[config.mk]
export PLATFORM = ihp-sg13g2
export DESIGN_NAME = option22_host
export DESIGN_NICKNAME = d
export VERILOG_FILES = /design/src/rtl/option22_pkg.sv /design/src/rtl/option22_clkgen.sv /design/src/rtl/option22_host.sv
export SDC_FILE = /design/constraint.sdc
export NUM_CORES = 1
export LEC_CHECK = 0
export BUFFER_PORTS_ARGS = -buffer_cell sg13g2_buf_4
export CAP_MARGIN = 10
export CORE_ASPECT_RATIO = 1.4
export CORE_MARGIN = 25
export CORE_UTILIZATION = 50
export CTS_CLUSTER_DIAMETER = 60
export CTS_CLUSTER_SIZE = 8
export DETAILED_ROUTE_END_ITERATION = 16
export PLACE_DENSITY = 0.77
export SLEW_MARGIN = 20
export SYNTH_ARGS = -nofsm -noshare
export SYNTH_HDL_FRONTEND = slang
export SYNTH_SLANG_ARGS = --single-unit
[constraint.sdc]
create_clock -name clk -period 1 [get_ports clk]
set_input_delay 0.2 -clock clk [delete_from_list [all_inputs] [get_ports clk]]
set_output_delay 0.2 -clock clk [all_outputs]
set_load 0.01 [all_outputs]
[src/rtl/option22_pkg.sv]
// rtl/option22_pkg.sv - shared encodings and state type for the option22 host driver
package option22_pkg;

    localparam int DEFAULT_WORD_COUNT = 64;

    // Command opcodes carried on cmd_op_i; 2'b11 is reserved and behaves as a read.
    localparam logic [1:0] OP_WRITE = 2'b00;
    localparam logic [1:0] OP_READ  = 2'b01;
    localparam logic [1:0] OP_INIT  = 2'b10;

    typedef enum logic [2:0] {
        ST_INIT,
        ST_IDLE,
        ST_LOW,
        ST_HIGH,
        ST_DONE
    } state_e;

endpackage

[src/rtl/option22_clkgen.sv]
// rtl/option22_clkgen.sv - half-period divider for the memory shift clock
//
// Ports:
//   clk, reset    system clock, synchronous active-high reset
//   en_i          count while high; the counter parks at zero when low
//   phase_end_o   high in the last system cycle of each CLK_DIV-cycle phase
module option22_clkgen #(
    parameter int CLK_DIV = 2
) (
    input  logic clk,
    input  logic reset,
    input  logic en_i,
    output logic phase_end_o
);

    localparam int DW = (CLK_DIV > 1) ? $clog2(CLK_DIV) : 1;
    localparam logic [DW-1:0] DIV_LAST = DW'(CLK_DIV - 1);

    logic [DW-1:0] div_q;
    logic [DW-1:0] div_d;

    assign phase_end_o = en_i && (div_q == DIV_LAST);

    // Parking at zero while disabled means every phase starts on a fresh count.
    always_comb begin
        div_d = '0;
        if (en_i && (div_q != DIV_LAST)) begin
            div_d = div_q + DW'(1);
        end
    end

    always_ff @(posedge clk) begin
        if (reset) begin
            div_q <= '0;
        end else begin
            div_q <= div_d;
        end
    end

endmodule

[src/rtl/option22_host.sv]
// rtl/option22_host.sv - byte command host that bit-serialises into the option22 ring memory
//
// Ports:
//   clk, reset                 system clock, synchronous active-high reset
//   cmd_valid_i / cmd_ready_o  command handshake; ready only while idle
//   cmd_op_i, cmd_data_i       opcode (write/read/re-init) and write byte
//   rsp_valid_o, rsp_data_o    one-cycle read strobe; data held until the next read
//   word_idx_o                 byte operations since last init, modulo WORD_COUNT
//   mem_clk_o .. mem_din_o     memory control: shift clock, reset, write enable, data bit
//   mem_out_i                  memory word output
module option22_host
    import option22_pkg::*;
#(
    parameter int WORD_COUNT  = DEFAULT_WORD_COUNT,
    parameter int CLK_DIV     = 2,
    parameter int INIT_CYCLES = 4
) (
    input  logic                          clk,
    input  logic                          reset,
    input  logic                          cmd_valid_i,
    output logic                          cmd_ready_o,
    input  logic [1:0]                    cmd_op_i,
    input  logic [7:0]                    cmd_data_i,
    output logic                          rsp_valid_o,
    output logic [7:0]                    rsp_data_o,
    output logic [$clog2(WORD_COUNT)-1:0] word_idx_o,
    output logic                          mem_clk_o,
    output logic                          mem_reset_o,
    output logic                          mem_write_o,
    output logic                          mem_din_o,
    input  logic [7:0]                    mem_out_i
);

    localparam int IW = $clog2(WORD_COUNT);
    localparam int NW = $clog2(INIT_CYCLES + 1);
    localparam logic [NW-1:0] INIT_LAST = NW'(INIT_CYCLES - 1);
    localparam logic [IW-1:0] IDX_LAST  = IW'(WORD_COUNT - 1);

    state_e        state_q, state_d;
    logic [NW-1:0] init_cnt_q, init_cnt_d;
    logic [2:0]    bit_q, bit_d;
    logic [2:0]    bit_dec;
    logic [7:0]    data_q, data_d;
    logic          is_write_q, is_write_d;
    logic [IW-1:0] word_idx_q, word_idx_d;
    logic          mem_clk_q, mem_clk_d;
    logic          mem_reset_q, mem_reset_d;
    logic          mem_write_q, mem_write_d;
    logic          mem_din_q, mem_din_d;
    logic          rsp_valid_q, rsp_valid_d;
    logic [7:0]    rsp_data_q, rsp_data_d;
    logic          phase_end;
    logic          shifting;

    assign shifting = (state_q == ST_LOW) || (state_q == ST_HIGH);
    assign bit_dec  = bit_q - 3'd1;

    option22_clkgen #(
        .CLK_DIV(CLK_DIV)
    ) u_clkgen (
        .clk        (clk),
        .reset      (reset),
        .en_i       (shifting),
        .phase_end_o(phase_end)
    );

    assign cmd_ready_o = (state_q == ST_IDLE);
    assign rsp_valid_o = rsp_valid_q;
    assign rsp_data_o  = rsp_data_q;
    assign word_idx_o  = word_idx_q;
    assign mem_clk_o   = mem_clk_q;
    assign mem_reset_o = mem_reset_q;
    assign mem_write_o = mem_write_q;
    assign mem_din_o   = mem_din_q;

    // All memory-facing outputs are registered and updated on the edge that
    // enters a state, so each one is glitch-free and aligned with its phase.
    always_comb begin
        state_d     = state_q;
        init_cnt_d  = init_cnt_q;
        bit_d       = bit_q;
        data_d      = data_q;
        is_write_d  = is_write_q;
        word_idx_d  = word_idx_q;
        mem_clk_d   = mem_clk_q;
        mem_reset_d = mem_reset_q;
        mem_write_d = mem_write_q;
        mem_din_d   = mem_din_q;
        rsp_valid_d = 1'b0;
        rsp_data_d  = rsp_data_q;

        case (state_q)
            ST_INIT: begin
                mem_clk_d  = 1'b0;
                word_idx_d = '0;
                bit_d      = '0;
                if (init_cnt_q == INIT_LAST) begin
                    init_cnt_d  = '0;
                    mem_reset_d = 1'b0;
                    state_d     = ST_IDLE;
                end else begin
                    init_cnt_d  = init_cnt_q + NW'(1);
                    mem_reset_d = 1'b1;
                end
            end
            ST_IDLE: begin
                if (cmd_valid_i) begin
                    data_d = cmd_data_i;
                    if (cmd_op_i == OP_INIT) begin
                        init_cnt_d  = '0;
                        mem_reset_d = 1'b1;
                        word_idx_d  = '0;
                        state_d     = ST_INIT;
                    end else begin
                        is_write_d  = (cmd_op_i == OP_WRITE);
                        mem_write_d = (cmd_op_i == OP_WRITE);
                        mem_din_d   = (cmd_op_i == OP_WRITE) && cmd_data_i[7];
                        bit_d       = 3'd7;
                        state_d     = ST_LOW;
                    end
                end
            end
            ST_LOW: begin
                if (phase_end) begin
                    mem_clk_d = 1'b1;
                    state_d   = ST_HIGH;
                end
            end
            ST_HIGH: begin
                if (phase_end) begin
                    mem_clk_d = 1'b0;
                    if (bit_q == 3'd0) begin
                        // Sampled CLK_DIV cycles after the 8th rising edge.
                        mem_write_d = 1'b0;
                        rsp_valid_d = !is_write_q;
                        if (!is_write_q) begin
                            rsp_data_d = mem_out_i;
                        end
                        state_d = ST_DONE;
                    end else begin
                        bit_d     = bit_dec;
                        mem_din_d = is_write_q && data_q[bit_dec];
                        state_d   = ST_LOW;
                    end
                end
            end
            ST_DONE: begin
                word_idx_d = (word_idx_q == IDX_LAST) ? '0 : word_idx_q + IW'(1);
                state_d    = ST_IDLE;
            end
            default: begin
                state_d = ST_INIT;
            end
        endcase
    end

    always_ff @(posedge clk) begin
        if (reset) begin
            state_q     <= ST_INIT;
            init_cnt_q  <= '0;
            bit_q       <= '0;
            data_q      <= '0;
            is_write_q  <= 1'b0;
            word_idx_q  <= '0;
            mem_clk_q   <= 1'b0;
            mem_reset_q <= 1'b1;
            mem_write_q <= 1'b0;
            mem_din_q   <= 1'b0;
            rsp_valid_q <= 1'b0;
            rsp_data_q  <= '0;
        end else begin
            state_q     <= state_d;
            init_cnt_q  <= init_cnt_d;
            bit_q       <= bit_d;
            data_q      <= data_d;
            is_write_q  <= is_write_d;
            word_idx_q  <= word_idx_d;
            mem_clk_q   <= mem_clk_d;
            mem_reset_q <= mem_reset_d;
            mem_write_q <= mem_write_d;
            mem_din_q   <= mem_din_d;
            rsp_valid_q <= rsp_valid_d;
            rsp_data_q  <= rsp_data_d;
        end
    end

endmodule
==> results of run 1 <==
==> Yosys cell counts, types with 3 or more instances <==
library cell and number:
o21ai_1 17, nor2b_1 7, nor3_1 7, buf_1 6, a21oi_1 29, nand3b_1 4, nand2b_1 13, nand3_1 6
buf_8 3, nand2_1 39, and2_1 5, dfrbpq_1 38, a221oi_1 3, inv_1 9, nor2_1 14, xor2_1 4
==> cells by family after synthesis <==
logic type	share of synthesized area [%]
simple gates	25.0
mux	3.09
flops	51.2
buf+inv	4.99
xor+xnor	1.60
other cells	0.200
compound gates	14.0
==> metal layers <==
layer	vias to the layer above	track usage [%]	part of all wire (%)
Metal5	-	0	0
Metal2	815	14.5	56
Metal3	46	8.84	40
Metal4	0	0	3.2
Metal1	1028	-	-
==> sequential cells by signal (all words and copies together), names as in the netlist <==
signal and count:
mem_din_o 1, data_q 8, bit_q 3, word_idx_o 6, is_write_q 1, mem_clk_o 1
mem_write_o 1, init_cnt_q 3, mem_reset_o 1, rsp_data_o 8, rsp_valid_o 1, state_q 3
u_clkgen.div_q 1
==> cell type report <==
| type | count | share of cell area [%] |
|---|---|---|
| clock buffers | 9 | 2.54 |
| clock inverters | 2 | 0.211 |
| inverters | 9 | 0.987 |
| multi-input cells | 166 | 33.0 |
| flip-flops and latches | 38 | 36.3 |
| tie cells | 38 | 5.36 |
| repair buffers | 95 | 21.6 |
==> metrics by stage <==
| stage | worst slack (ns) | cells |
|---|---|---|
| 2_1_floorplan | -0.110 | 262 |
| 3_3_place_gp | -0.0866 | 332 |
| 3_5_place_dp | -0.130 | 332 |
| 4_1_cts | -0.0604 | 347 |
| 5_1_grt | -0.196 | 357 |
| 6_report | -0.109 | 357 |
==> power groups by stage <==
stage	combinational, mW	clock, mW	sequential (mW)
2_1_floorplan	0.120	0	2.12
3_3_place_gp	0.217	0	2.12
3_5_place_dp	0.221	0	2.12
4_1_cts	0.230	0.687	2.09
5_1_grt	0.282	0.754	2.09
6_report	0.255	0.664	2.10
==> what timing repair did <==
action / 4_1_cts / 5_1_grt
pin swaps: 7 / 18
resized for setup: 12 / 32
endpoints found under the setup margin: 19 / 31
cloned: 0 / 0
setup buffers: 4 / 13
==> worst max path at each step <==
stage          slack (ns)  cells past startpoint       endpoint         from
2_1_floorplan       -0.11                      7  rsp_data_o[6]     bit_q[0]
3_3_place_gp        -0.09                      6  word_idx_o[2]  cmd_op_i[0]
3_5_place_dp        -0.13                      6  word_idx_o[2]  cmd_op_i[0]
4_1_cts             -0.06                      7  rsp_data_o[5]   state_q[0]
5_1_grt             -0.20                      8      mem_din_o   state_q[0]
6_report            -0.11                      8       bit_q[0]   state_q[0]
==> cells in the final DEF (no fill, tap or decap) <==
cell	Yosys	layout
a21oi_2	0	9
nand3b_1	4	4
nor3_1	7	5
dfrbpq_1	38	34
and4_1	1	1
buf_4	0	48
and2_1	5	3
buf_1	6	35
a221oi_1	3	3
buf_2	2	14
nand2b_1	13	13
and2_2	0	2
dfrbpq_2	0	4
inv_2	0	1
nor2b_2	1	1
nand2_1	39	27
o21ai_1	17	17
nor2b_1	7	7
nand2_2	1	13
nor2_2	0	1
a21o_1	2	2
nor2_1	14	13
nand3_1	6	6
inv_1	9	10
nand4_1	2	2
nor3_2	2	4
mux2_1	2	2
a21oi_1	29	20
tiehi	1	38
xor2_1	4	4
a22oi_1	2	2
and3_1	2	2
or2_1	1	1
buf_8	3	7
mux4_1	2	2
==> critical path, delay by kind of cell (launching register included) <==
family	cells	cell delay, ns
flip-flops	1	0.18
AND/OR/NAND/NOR	2	0.27
buffers and inverters	3	0.28
AO/OA/AOI/OAI	3	0.26
==> flow_results.org, run 1 <==
** Worst setup path
- Critical path class :: reg -> reg
- Critical path's largest stage delay :: 0.18 ns
- Worst setup slack for register-to-register paths :: -0.11 ns
- Data arrival time of the worst path :: 1.21 ns
- On the critical path, the stage with the largest delay is an instance of dfrbpq_1.
- The worst register-to-register path begins at state_q[0].
- At the worst endpoint, the required time is 1.10 ns.
- CP max FO :: 4
- CP cell instances :: nor2b_2 -> buf_1 -> buf_2 -> nand3b_1 -> o21ai_1 -> buf_1 -> o21ai_1 -> a21oi_1
- STA classifies the critical path startpoint as a flip-flop.
- The number of cells on the worst reg-to-reg path is 8.
- Capture instance of the worst register-to-register path :: bit_q[0]
- The worst setup path is captured at a flip-flop.

** Power
- Internal power comes to 2.54 mW.
- For this design the ratio of total power to cell area is 585 nW/um^2.
- The analysis attributes to cell leakage a power of 147 nW.
- Power comes to 3.01 mW.
- Of the total power, the clock network draws 22.0%.
- Worst-case vdd ir drop :: 9680 uV
- Sequential cells account for 69.5% of the total power.
- Switching part of the total power :: 15.6%
- Psw :: 471 uW
- In this run, the combinational gates consume 8.5% of the power.

** Clock network
- Clock insertion delay at the later pin of the skew report :: 0.23 ns
- The H-tree was split into 3 levels.
- CTS placed an instance of buf_4 at the clock tree root.
- CTS Buf Count :: 9
- TritonCTS built the clock tree.
- Counting every sink on the clock net gives 38.
- Clock-pin transition on the worst setup and hold timing paths :: 0.04 ns
- Hold repair after CTS inserted 0 buffers.
- Maximum root-to-sink buffer count :: 2

** Drt
- Via count :: 1889
- The pre-antenna-repair detailed-routing pass consisted of 4 iterations.
- Final Routed Wirelength :: 7300 um
- Using the TritonRoute via totals, the vias-per-cell ratio works out to 5.29.
- Average routed wire per standard cell :: 20.4 um
- DRC errors left :: 0
- Summed over all nets, wire length on Metal4 after detailed routing comes to 233 um.
- For this block, wires on Metal2 add up to 4110 um.
- Detail Route Metal3 WL :: 2950 um
- The count of nets left with antenna violations once routing finished came out at 0.
- For this block, the initial DRC count from the detailed router was 106.

** Min path
- The worst hold path terminates at data_q[2].
- The worst hold path was traced through 3 stages.
- Class of the most critical hold timing path :: in -> reg
- HP Start :: cmd_data_i[2]

** Synth
- Most area-hungry cell type in the Yosys netlist :: dfrbpq_1
- FF+latch count, synth :: 38
- Ranking of synthesized cells by area :: dfrbpq_1, nand2_1, a21oi_1
- Fraction of the yosys area taken by sequential cells :: 51.2%
- For this run, the leading register cell type out of synthesis is dfrbpq_1.
- Counting distinct cell types in the post-synthesis netlist gives 29.
- Summed over its instances, the top area cell type makes up 51.2% of the synthesized netlist area.
- Synthesized cell area :: 3640 sq um
- Synthesis produced 225 cells.
- The average instance in the mapped netlist occupies 16.2 sq um.
- Ys Warns :: 1

** Timing
- Setup violations remaining at the end of the flow were counted as 21.
- The final number of hold-violating endpoints was 0.
- Across all hold checks on the routed design, the worst slack comes to 0.134 ns.
- The worst pin sits at a relative slew slack of 91.9%.
- For the final database, setup skew stands at 0.00722 ns.
- The final max-slew violation count was 0.
- Slew @ Worst Pin :: 0.204 ns
- Max-fanout violation count :: 0
- For this run, the top clock speed supported by timing is 901 MHz.
- Across all setup checks in the final design, the least slack found is -0.109 ns.
- Summed over all failing endpoints, the final setup total negative slack is -0.797 ns.
- Subtracting the final worst setup slack from the clock period gives 1.11 ns.
- Setup repair after global routing could not meet its margin everywhere.
- Final period util :: 111%

** Final layout
- Combined area of the multi-input logic cells :: 1700 sq um
- Antenna diode count :: 0
- For this run, the post-layout net count is 378.
- Register cell area after layout :: 1870 sq um
- Share of post-route cells with drive strength above 1 :: 29.1%
- Compared with the post-synthesis result, the final layout area differs by 41.6%.
- Filler cell count in the final layout :: 345
- Utilization after layout :: 73.3%
- With fillers left out, the area of the finished cells amounts to 5150 sq um.

** Status
- The flow ran to the end, but the final reports show violations.
- The checks that failed: negative setup slack.

** Die
- Total die area :: 18400 sq um
- In this run the count of I/O pins placed on the die edge is 41.
- Die Ht :: 151 um
- The region available for standard cell placement spans 7030 sq um.
- In this run the horizontal extent of the chip is 122 um.
- The floorplan has 26 rows.
- Once the floorplan was initialized, standard cells occupied 51.7% of the core.
- Total number of tap cells :: 0

** Global routing
- GRT Util Overall :: 5.68%
- Entering global routing, the biggest net connects 9 pins.
- After global routing the overflow that remains totals 0.
- Wire length of the first global-routing pass :: 11100 um
- The number of global-route vias before repair is 1850.
- Initial antenna violation count :: 0

** Placed design
- Number of buffers inserted by port buffering :: 40
- Hpwl dp :: 5670 um
- The congestion estimate from routability-driven global placement came to 0.479.
- Placed inst area :: 4700 sq um

** Job
- Maximum Capacitance Violations :: 0
Power figures use the tool's default switching activity.
==> run 2: changes to the inputs <==
--- a/config.mk
+++ b/config.mk
@@ -9,11 +9,10 @@
 export CAP_MARGIN = 10
 export CORE_ASPECT_RATIO = 1.4
 export CORE_MARGIN = 25
-export CORE_UTILIZATION = 50
+export CORE_UTILIZATION = 40
 export CTS_CLUSTER_DIAMETER = 60
 export CTS_CLUSTER_SIZE = 8
 export DETAILED_ROUTE_END_ITERATION = 16
-export PLACE_DENSITY = 0.77
 export SLEW_MARGIN = 20
 export SYNTH_ARGS = -nofsm -noshare
 export SYNTH_HDL_FRONTEND = slang
==> flow_results.org, run 2 (synthesis results as in run 1) <==
** Global routing
- The number of global-route vias before repair is 1862.
- GRT Util Overall :: 4.90%
- Initial antenna violation count :: 0
- Entering global routing, the biggest net connects 9 pins.
- The first global-routing pass estimated 11400 um of wire.
- For this run the aggregate overflow at the end of global routing stands at 0.

** Die
- The initialized floorplan defines 29 standard-cell rows.
- I/O pin cnt :: 41
- Die Ht :: 163 um
- Once the floorplan was initialized, standard cells occupied 41.6% of the core.
- Total die area :: 21300 sq um
- The floorplan step defined a core boundary enclosing 8730 sq um.
- In this run the horizontal extent of the chip is 131 um.
- Total number of tap cells :: 0

** Job
- Maximum Capacitance Violations :: 0

** Timing
- For the final routed database, the setup TNS stands at -0.231 ns.
- Hold violation total from the final report :: 0
- Highest clock rate :: 968 MHz
- For the pin with the worst max-slew slack, the measured transition is 0.184 ns.
- The final max-slew violation count came to 0.
- Max-fanout violation count :: 0
- Remaining max-slew budget at the tightest pin :: 92.6%
- Across the routed clock network, the largest skew measured is 0.00271 ns.
- RSZ-0062 raised after global routing :: yes
- Final period util :: 103%
- PnR worst setup slack :: -0.0330 ns
- After layout, the minimum clock period comes to 1.03 ns.
- Final setup violation count :: 10

** Power
- Clock Power Share :: 22.3%
- Cell internal power was estimated by the tool at 2.55 mW.
- Per report_power, the combinational group accounts for 8.6% of the total.
- In this run the power density over the cells is 591 nW/um^2.
- Leakage power figure :: 255 nW
- Psw :: 485 uW
- Sequential cells burn 69.0% of the power.
- Worst-case vdd ir drop :: 6330 uV
- Switching part of the total power :: 16.0%

** Worst setup path
- Worst setup SP type :: flip-flop
- On the critical path, the stage with the largest delay is an instance of dfrbpq_1.
- The number of buffers and inverters on the critical path is 2.
- Of all nets on the critical path, the largest fanout is 4.
- Critical path class :: reg -> reg
- STA puts the critical path data arrival time at 1.15 ns.
- The worst setup path is captured at a flip-flop.
- Critical path's largest stage delay :: 0.18 ns
- CP cell instances :: nor2b_2 -> buf_2 -> nand3b_1 -> o21ai_1 -> buf_2 -> o21ai_1 -> a21oi_1
- CP required :: 1.11 ns
- Cell family with the largest share of critical-path delay :: simple AND/OR/NAND/NOR gates

** Drt
- The detailed router finished its first iteration with 77 violations.
- After detailed routing, the number of vias per cell comes to 5.17.
- The first detailed-routing pass ran for 4 iterations.
- Average routed wire per standard cell :: 20.6 um
- In the detailed route, the total length drawn on Metal3 is 2870 um.
- Number of nets with antenna violations after detailed routing :: 0
- Total Metal4 wirelength after detailed routing :: 181 um
- Via count :: 1824
- The routed design has 7260 um of wire.
- For this run, design rule violations remaining after detail routing come to 0.
- After detailed routing, the wire length on Metal2 is 4210 um.

** Clock network
- Maximum root-to-sink buffer count :: 2
- The clock reaches the later pin of the worst-skew pair after 0.23 ns.
- TritonCTS clock tree :: built
- CTS Buf Count :: 9
- The H-tree was split into 3 levels.
- # hold bufs at CTS :: 0
- The clock drives 38 sinks.
- After clock tree synthesis, the clock-pin slew on the worst setup and hold paths is 0.04 ns.
- CTS Root Cell :: buf_4

** Status
- Violations in the final reports :: negative setup slack
- Status :: finished, violations left

** Final layout
- The library cell used most frequently in the layout, excluding fill and tap cells, is buf_4.
- Antenna diode count :: 0
- The finished cells cover 5130 sq um.
- Share of post-route cells with drive strength above 1 :: 28.3%
- Signed area change from the synthesized netlist to the final layout :: 41.2%
- Commonest cells after routing, fill and taps aside :: buf_4, tiehi, dfrbpq_1
- Number of nets in the final layout :: 374

** Placed design
- Once placement finished, the instance area stood at 4710 sq um.
- Summed over all nets, the half-perimeter wirelength after detailed placement is 5730 um.
- Routability-driven placement finished with a final weighted congestion of 0.466.
- Number of buffers inserted by port buffering :: 40

** Min path
- The path class of the tightest hold or removal check is in -> reg.
run 2: cell count changes in the layout (fill, tap and decap cells not counted), moves of 2 or more:
cell,previous run,this run
dfrbpq_2,4,1
buf_4,48,50
dfrbpq_1,34,37
a21oi_2,9,7
buf_1,35,32
a21oi_1,20,22
buf_2,14,10
run 2: area by class of cell:
type                    instances  area (sq um)
fillers                       483          3600
inverters                       9          52.6
tie cells                      38           276
clock buffers                   9           131
repair buffers                 91          1110
multi-input cells             166          1690
clock inverters                 2          10.9
flip-flops and latches         38          1860
run 2: power by group through the flow:
stage	Sequential (mW)	Combinational, mW	Clock [mW]
floorplan	2.12	0.120	0
global placement	2.12	0.221	0
detailed placement	2.12	0.223	0
CTS	2.09	0.236	0.694
global route	2.09	0.289	0.759
finish	2.09	0.262	0.678
run 2: metrics by stage:
stage | utilization [%] | hold WS [ns] | cells | setup WS, ns | power (mW)
after floorplan | - | 0.250 | 262 | -0.110 | 2.24
after global placement | 53.9 | 0.259 | 335 | -0.0799 | 2.34
after detailed placement | 53.9 | 0.262 | 335 | -0.0890 | 2.34
after CTS | 57.1 | 0.114 | 352 | -0.0650 | 3.02
after global routing | 58.8 | 0.0960 | 353 | -0.161 | 3.14
final | 58.8 | 0.121 | 353 | -0.0330 | 3.03
run 2: worst paths after layout:
kind | from | endpoint | slack [ns] | cells past startpoint
setup / recovery | state_q[0] | mem_din_o | -0.03 | 7
hold / removal | reset | bit_q[0] | 0.12 | 2
setup reg to reg | state_q[0] | mem_din_o | -0.03 | 7
hold reg to reg | init_cnt_q[2] | init_cnt_q[2] | 0.27 | 2
run 2: metal layers:
metal	vias up	track usage (%)	share of wire, %
Metal1	1015	-	-
Metal2	769	13.8	58
Metal3	38	6.71	40
Metal4	2	0	2.5
Metal5	-	0	0.055
run 2: worst reg2reg max path, stage delays in order, from the launching register on:
cell and delay (ns):
dfrbpq_1 0.18, nor2b_2 0.14, buf_2 0.11, nand3b_1 0.12
o21ai_1 0.10, buf_2 0.13, o21ai_1 0.07, a21oi_1 0.06
run 2: repair_timing:
item | CTS | global route
setup buffers | 6 | 5
pin swaps | 9 | 27
endpoints found under the hold margin | 0 | 0
gates resized for setup | 13 | 32
endpoints found under the setup margin | 14 | 34
cloned | 0 | 0
==> run 3: changes to the inputs <==
--- a/config.mk
+++ b/config.mk
@@ -16,4 +16,5 @@
 export SLEW_MARGIN = 20
 export SYNTH_ARGS = -nofsm -noshare
 export SYNTH_HDL_FRONTEND = slang
+export SYNTH_HIERARCHICAL = 1
 export SYNTH_SLANG_ARGS = --single-unit
==> flow_results.org, run 3 <==
** Status
- Status :: finished, violations left
- The checks that failed: negative setup slack.

** Timing
- PnR worst setup slack :: -0.106 ns
- The final number of hold-violating endpoints was 0.
- The max-fanout violation count came to 0.
- For the pin with the worst max-slew slack, the measured transition is 0.186 ns.
- Setup repair after global routing could not meet its margin everywhere.
- For the final database, setup skew stands at 0.00768 ns.
- Setup violations remaining at the end of the flow were counted as 30.
- For the finished layout, the period the worst path requires is 1.11 ns.
- For this run, the top clock speed supported by timing is 904 MHz.
- Post-Route Hold Slack :: 0.136 ns
- Remaining max-slew budget at the tightest pin :: 92.6%
- In the finished design, the share of the clock period the worst path needs comes to 111%.
- The final max-slew violation count came to 0.

** Placed design
- Hpwl dp :: 5830 um
- In this run the tool buffered the top-level ports with 40 buffer cells.
- Global placement routability congestion :: 0.516
- Placed inst area :: 4790 sq um

** Synth
- Average footprint of a synthesized cell :: 16.1 sq um
- Syn Inst Count :: 228
- Multiplexer cells account for 1.49% of the synthesized area.
- Fraction of synthesized cell area taken by the top area cell type :: 50.8%
- Unique masters post-synth :: 35
- After Yosys synthesis, and, or, nand and nor cells account for 26.7% of the synthesized area.
- Among all flip-flop cells after synthesis, the most frequent one is dfrbpq_1.
- Ys Warns :: 4
- In this run, synthesis produced a sequential element count of 38.
- By count the netlist is led by nand2_1, dfrbpq_1, a21oi_1.
- Most area-hungry cell type in the Yosys netlist :: dfrbpq_1
- Combinational family with the most area after synthesis :: simple AND/OR/NAND/NOR gates
- Xor and xnor fraction of the mapped netlist area :: 0.396%
- Yosys attributes the largest share of cell area to dfrbpq_1, a21oi_1, nand2_1.
- Most repeated cell in the gate-level netlist after synthesis :: nand2_1
- Share of the synthesized area in compound gates (AO/OA/AOI/OAI) :: 14.5%
- Synthesized cell area :: 3660 sq um
- Of the synthesized area, sequential elements account for 50.8%.

** Drt
- First drt pass iteration count :: 4
- DRC errors left :: 0
- Via count :: 1901
- Number of nets with antenna violations after detailed routing :: 0
- Final Routed Wirelength :: 7480 um
- Dividing the detail-routed wire length by the instance count gives 20.4 um.
- In this run, the number of DRC markers left after iteration 0 of detailed routing was 71.
- Vias per inst :: 5.18

** Clock network
- H-tree levels :: 3
- Clock-pin transition on the worst setup and hold timing paths :: 0.04 ns
- CTS Root Cell :: buf_4
- TritonCTS clock tree :: built
- CTS Buf Count :: 9
- Clock insertion delay at the later pin of the skew report :: 0.23 ns
- Clk sink count :: 38
- Counting along the longest clock path gives a buffer depth of 2.

** Min path
- The worst hold path was traced through 2 stages.
- HP Start :: reset
- Endpoint, Worst Hold :: bit_q[0]
- Class of the most critical hold timing path :: in -> reg

** Global routing
- GRT Util Overall :: 4.98%
- Vias in the first global route :: 1952
- Entering global routing, the biggest net connects 9 pins.
- Wire length of the first global-routing pass :: 12000 um
- Initial antenna violation count :: 0
- Global route total overflow :: 0

** Die
- CORE AREA :: 8790 sq um
- Starting Density :: 41.7%
- I/O pin cnt :: 41
- Count of standard-cell rows :: 29
- Measured along the y axis, the die boundary spans 163 um.
- Die Width :: 131 um
- The floorplan step defined a die boundary enclosing 21400 sq um.
- Total number of tap cells :: 0

** Final layout
- The number of antenna diodes in the final layout is 0.
- Commonest cells after routing, fill and taps aside :: buf_4, buf_1, tiehi
- Number of nets in the final layout :: 383
- In the final layout, the share of cells above drive strength 1 is 32.2%.
- The finished cells cover 5260 sq um.
- Counting the fill cells in the layout gives 487.
- Most common cell after layout, fill and taps aside :: buf_4
- From synthesis to final layout, the design area changed by 43.5%.

** Worst setup path
- Data arrival time of the worst path :: 1.22 ns
- Register-to-Register Path Depth :: 7
- Startpoint of the worst-slack reg-to-reg timing path :: state_q[2]
- CP max FO :: 3
- STA classifies the critical path startpoint as a flip-flop.
- Capture instance of the worst register-to-register path :: mem_din_o
- Data on the critical path is required at its endpoint by 1.11 ns.
- The critical path is of the reg -> reg type.
- Worst setup slack for register-to-register paths :: -0.11 ns
- Endpoint type of the worst setup path :: flip-flop
- In this run the worst setup path begins at state_q[2].

** Power
- Switching part of the total power :: 18.5%
- Cell Int Power :: 2.80 mW
- IR analysis of the VDD net gives a maximum drop of 7400 uV.
- Of the total power, combinational logic draws 14.9%.
- The analysis attributes to net switching a power of 635 uW.
- The clock network is responsible for 22.0% of the overall power.
- Leakage power figure :: 251 nW
- For this design the ratio of total power to cell area is 654 nW/um^2.
- The design draws 3.44 mW.
- Of the total power, registers draw 63.1%.

** Job
- Across the run, the number of max-cap violations was 0.
-- run 3: cell type report --
class                           count  area, sq um  area share [%]
Clock buffer                       14          167            3.17
Clock inverter                      2         10.9           0.207
Timing Repair Buffer               98         1170            22.3
Sequential cell                    38         1870            35.5
Multi-Input combinational cell    169         1720            32.7
Tie cell                           38          276            5.24
Inverter                            8         47.2           0.897
-- run 3: worst max-delay path by stage --
stage,slack (ns),to,cells past startpoint
5_1_grt,-0.14,word_idx_o[1],8
6_report,-0.11,mem_din_o,7
3_3_place_gp,-0.03,bit_q[0],7
3_5_place_dp,-0.06,rsp_data_o[7],7
4_1_cts,-0.09,cmd_ready_o,5
2_1_floorplan,-0.12,mem_din_o,8
-- run 3: worst max-delay path: stages, from the launching register on --
cell	delay [ns]
dfrbpq_2	0.21
buf_8	0.08
nand2b_2	0.10
buf_1	0.08
nor3_2	0.10
a21o_1	0.16
mux2_1	0.17
a21o_1	0.10
-- run 3: power groups by stage --
stage / Sequential (mW) / Clock (mW) / Combinational, mW
2_1_floorplan: 2.19 / 0 / 0.267
3_3_place_gp: 2.20 / 0 / 0.414
3_5_place_dp: 2.20 / 0 / 0.417
4_1_cts: 2.17 / 0.787 / 0.460
5_1_grt: 2.17 / 0.860 / 0.562
6_report: 2.17 / 0.757 / 0.511
-- run 3: cell families (layout without fill, tap and decap cells) --
group,Yosys count,in the layout
simple gates,109,109
compound gates,56,56
flops,38,38
buf+inv,19,122
mux,3,3
other cells,2,38
xor+xnor,1,1
-- run 3: stage by stage --
| step | cells | TNS, ns | setup slack (ns) | util, % |
|---|---|---|---|---|
| 2_1_floorplan | 264 | -0.719 | -0.121 | - |
| 3_3_place_gp | 339 | -0.190 | -0.0343 | 54.5 |
| 3_5_place_dp | 339 | -0.475 | -0.0581 | 54.5 |
| 4_1_cts | 362 | -0.624 | -0.0937 | 58.2 |
| 5_1_grt | 367 | -3.03 | -0.144 | 59.8 |
| 6_report | 367 | -1.15 | -0.106 | 59.8 |
-- run 3: repair_timing --
action,CTS,global route
hold buffers,0,0
pin swaps,2,5
setup endpoints to repair,24,37
setup buffers,8,5
resized for setup,17,23
-- run 3: per-layer routing --
| metal | share of wire [%] | track usage [%] | wire (um) | up-vias |
|---|---|---|---|---|
| Metal1 | - | - | - | 1038 |
| Metal2 | 55 | 13.0 | 4120 | 811 |
| Metal3 | 42 | 7.56 | 3180 | 50 |
| Metal4 | 2.4 | 0 | 181 | 2 |
| Metal5 | 0.027 | 0 | 2 | - |
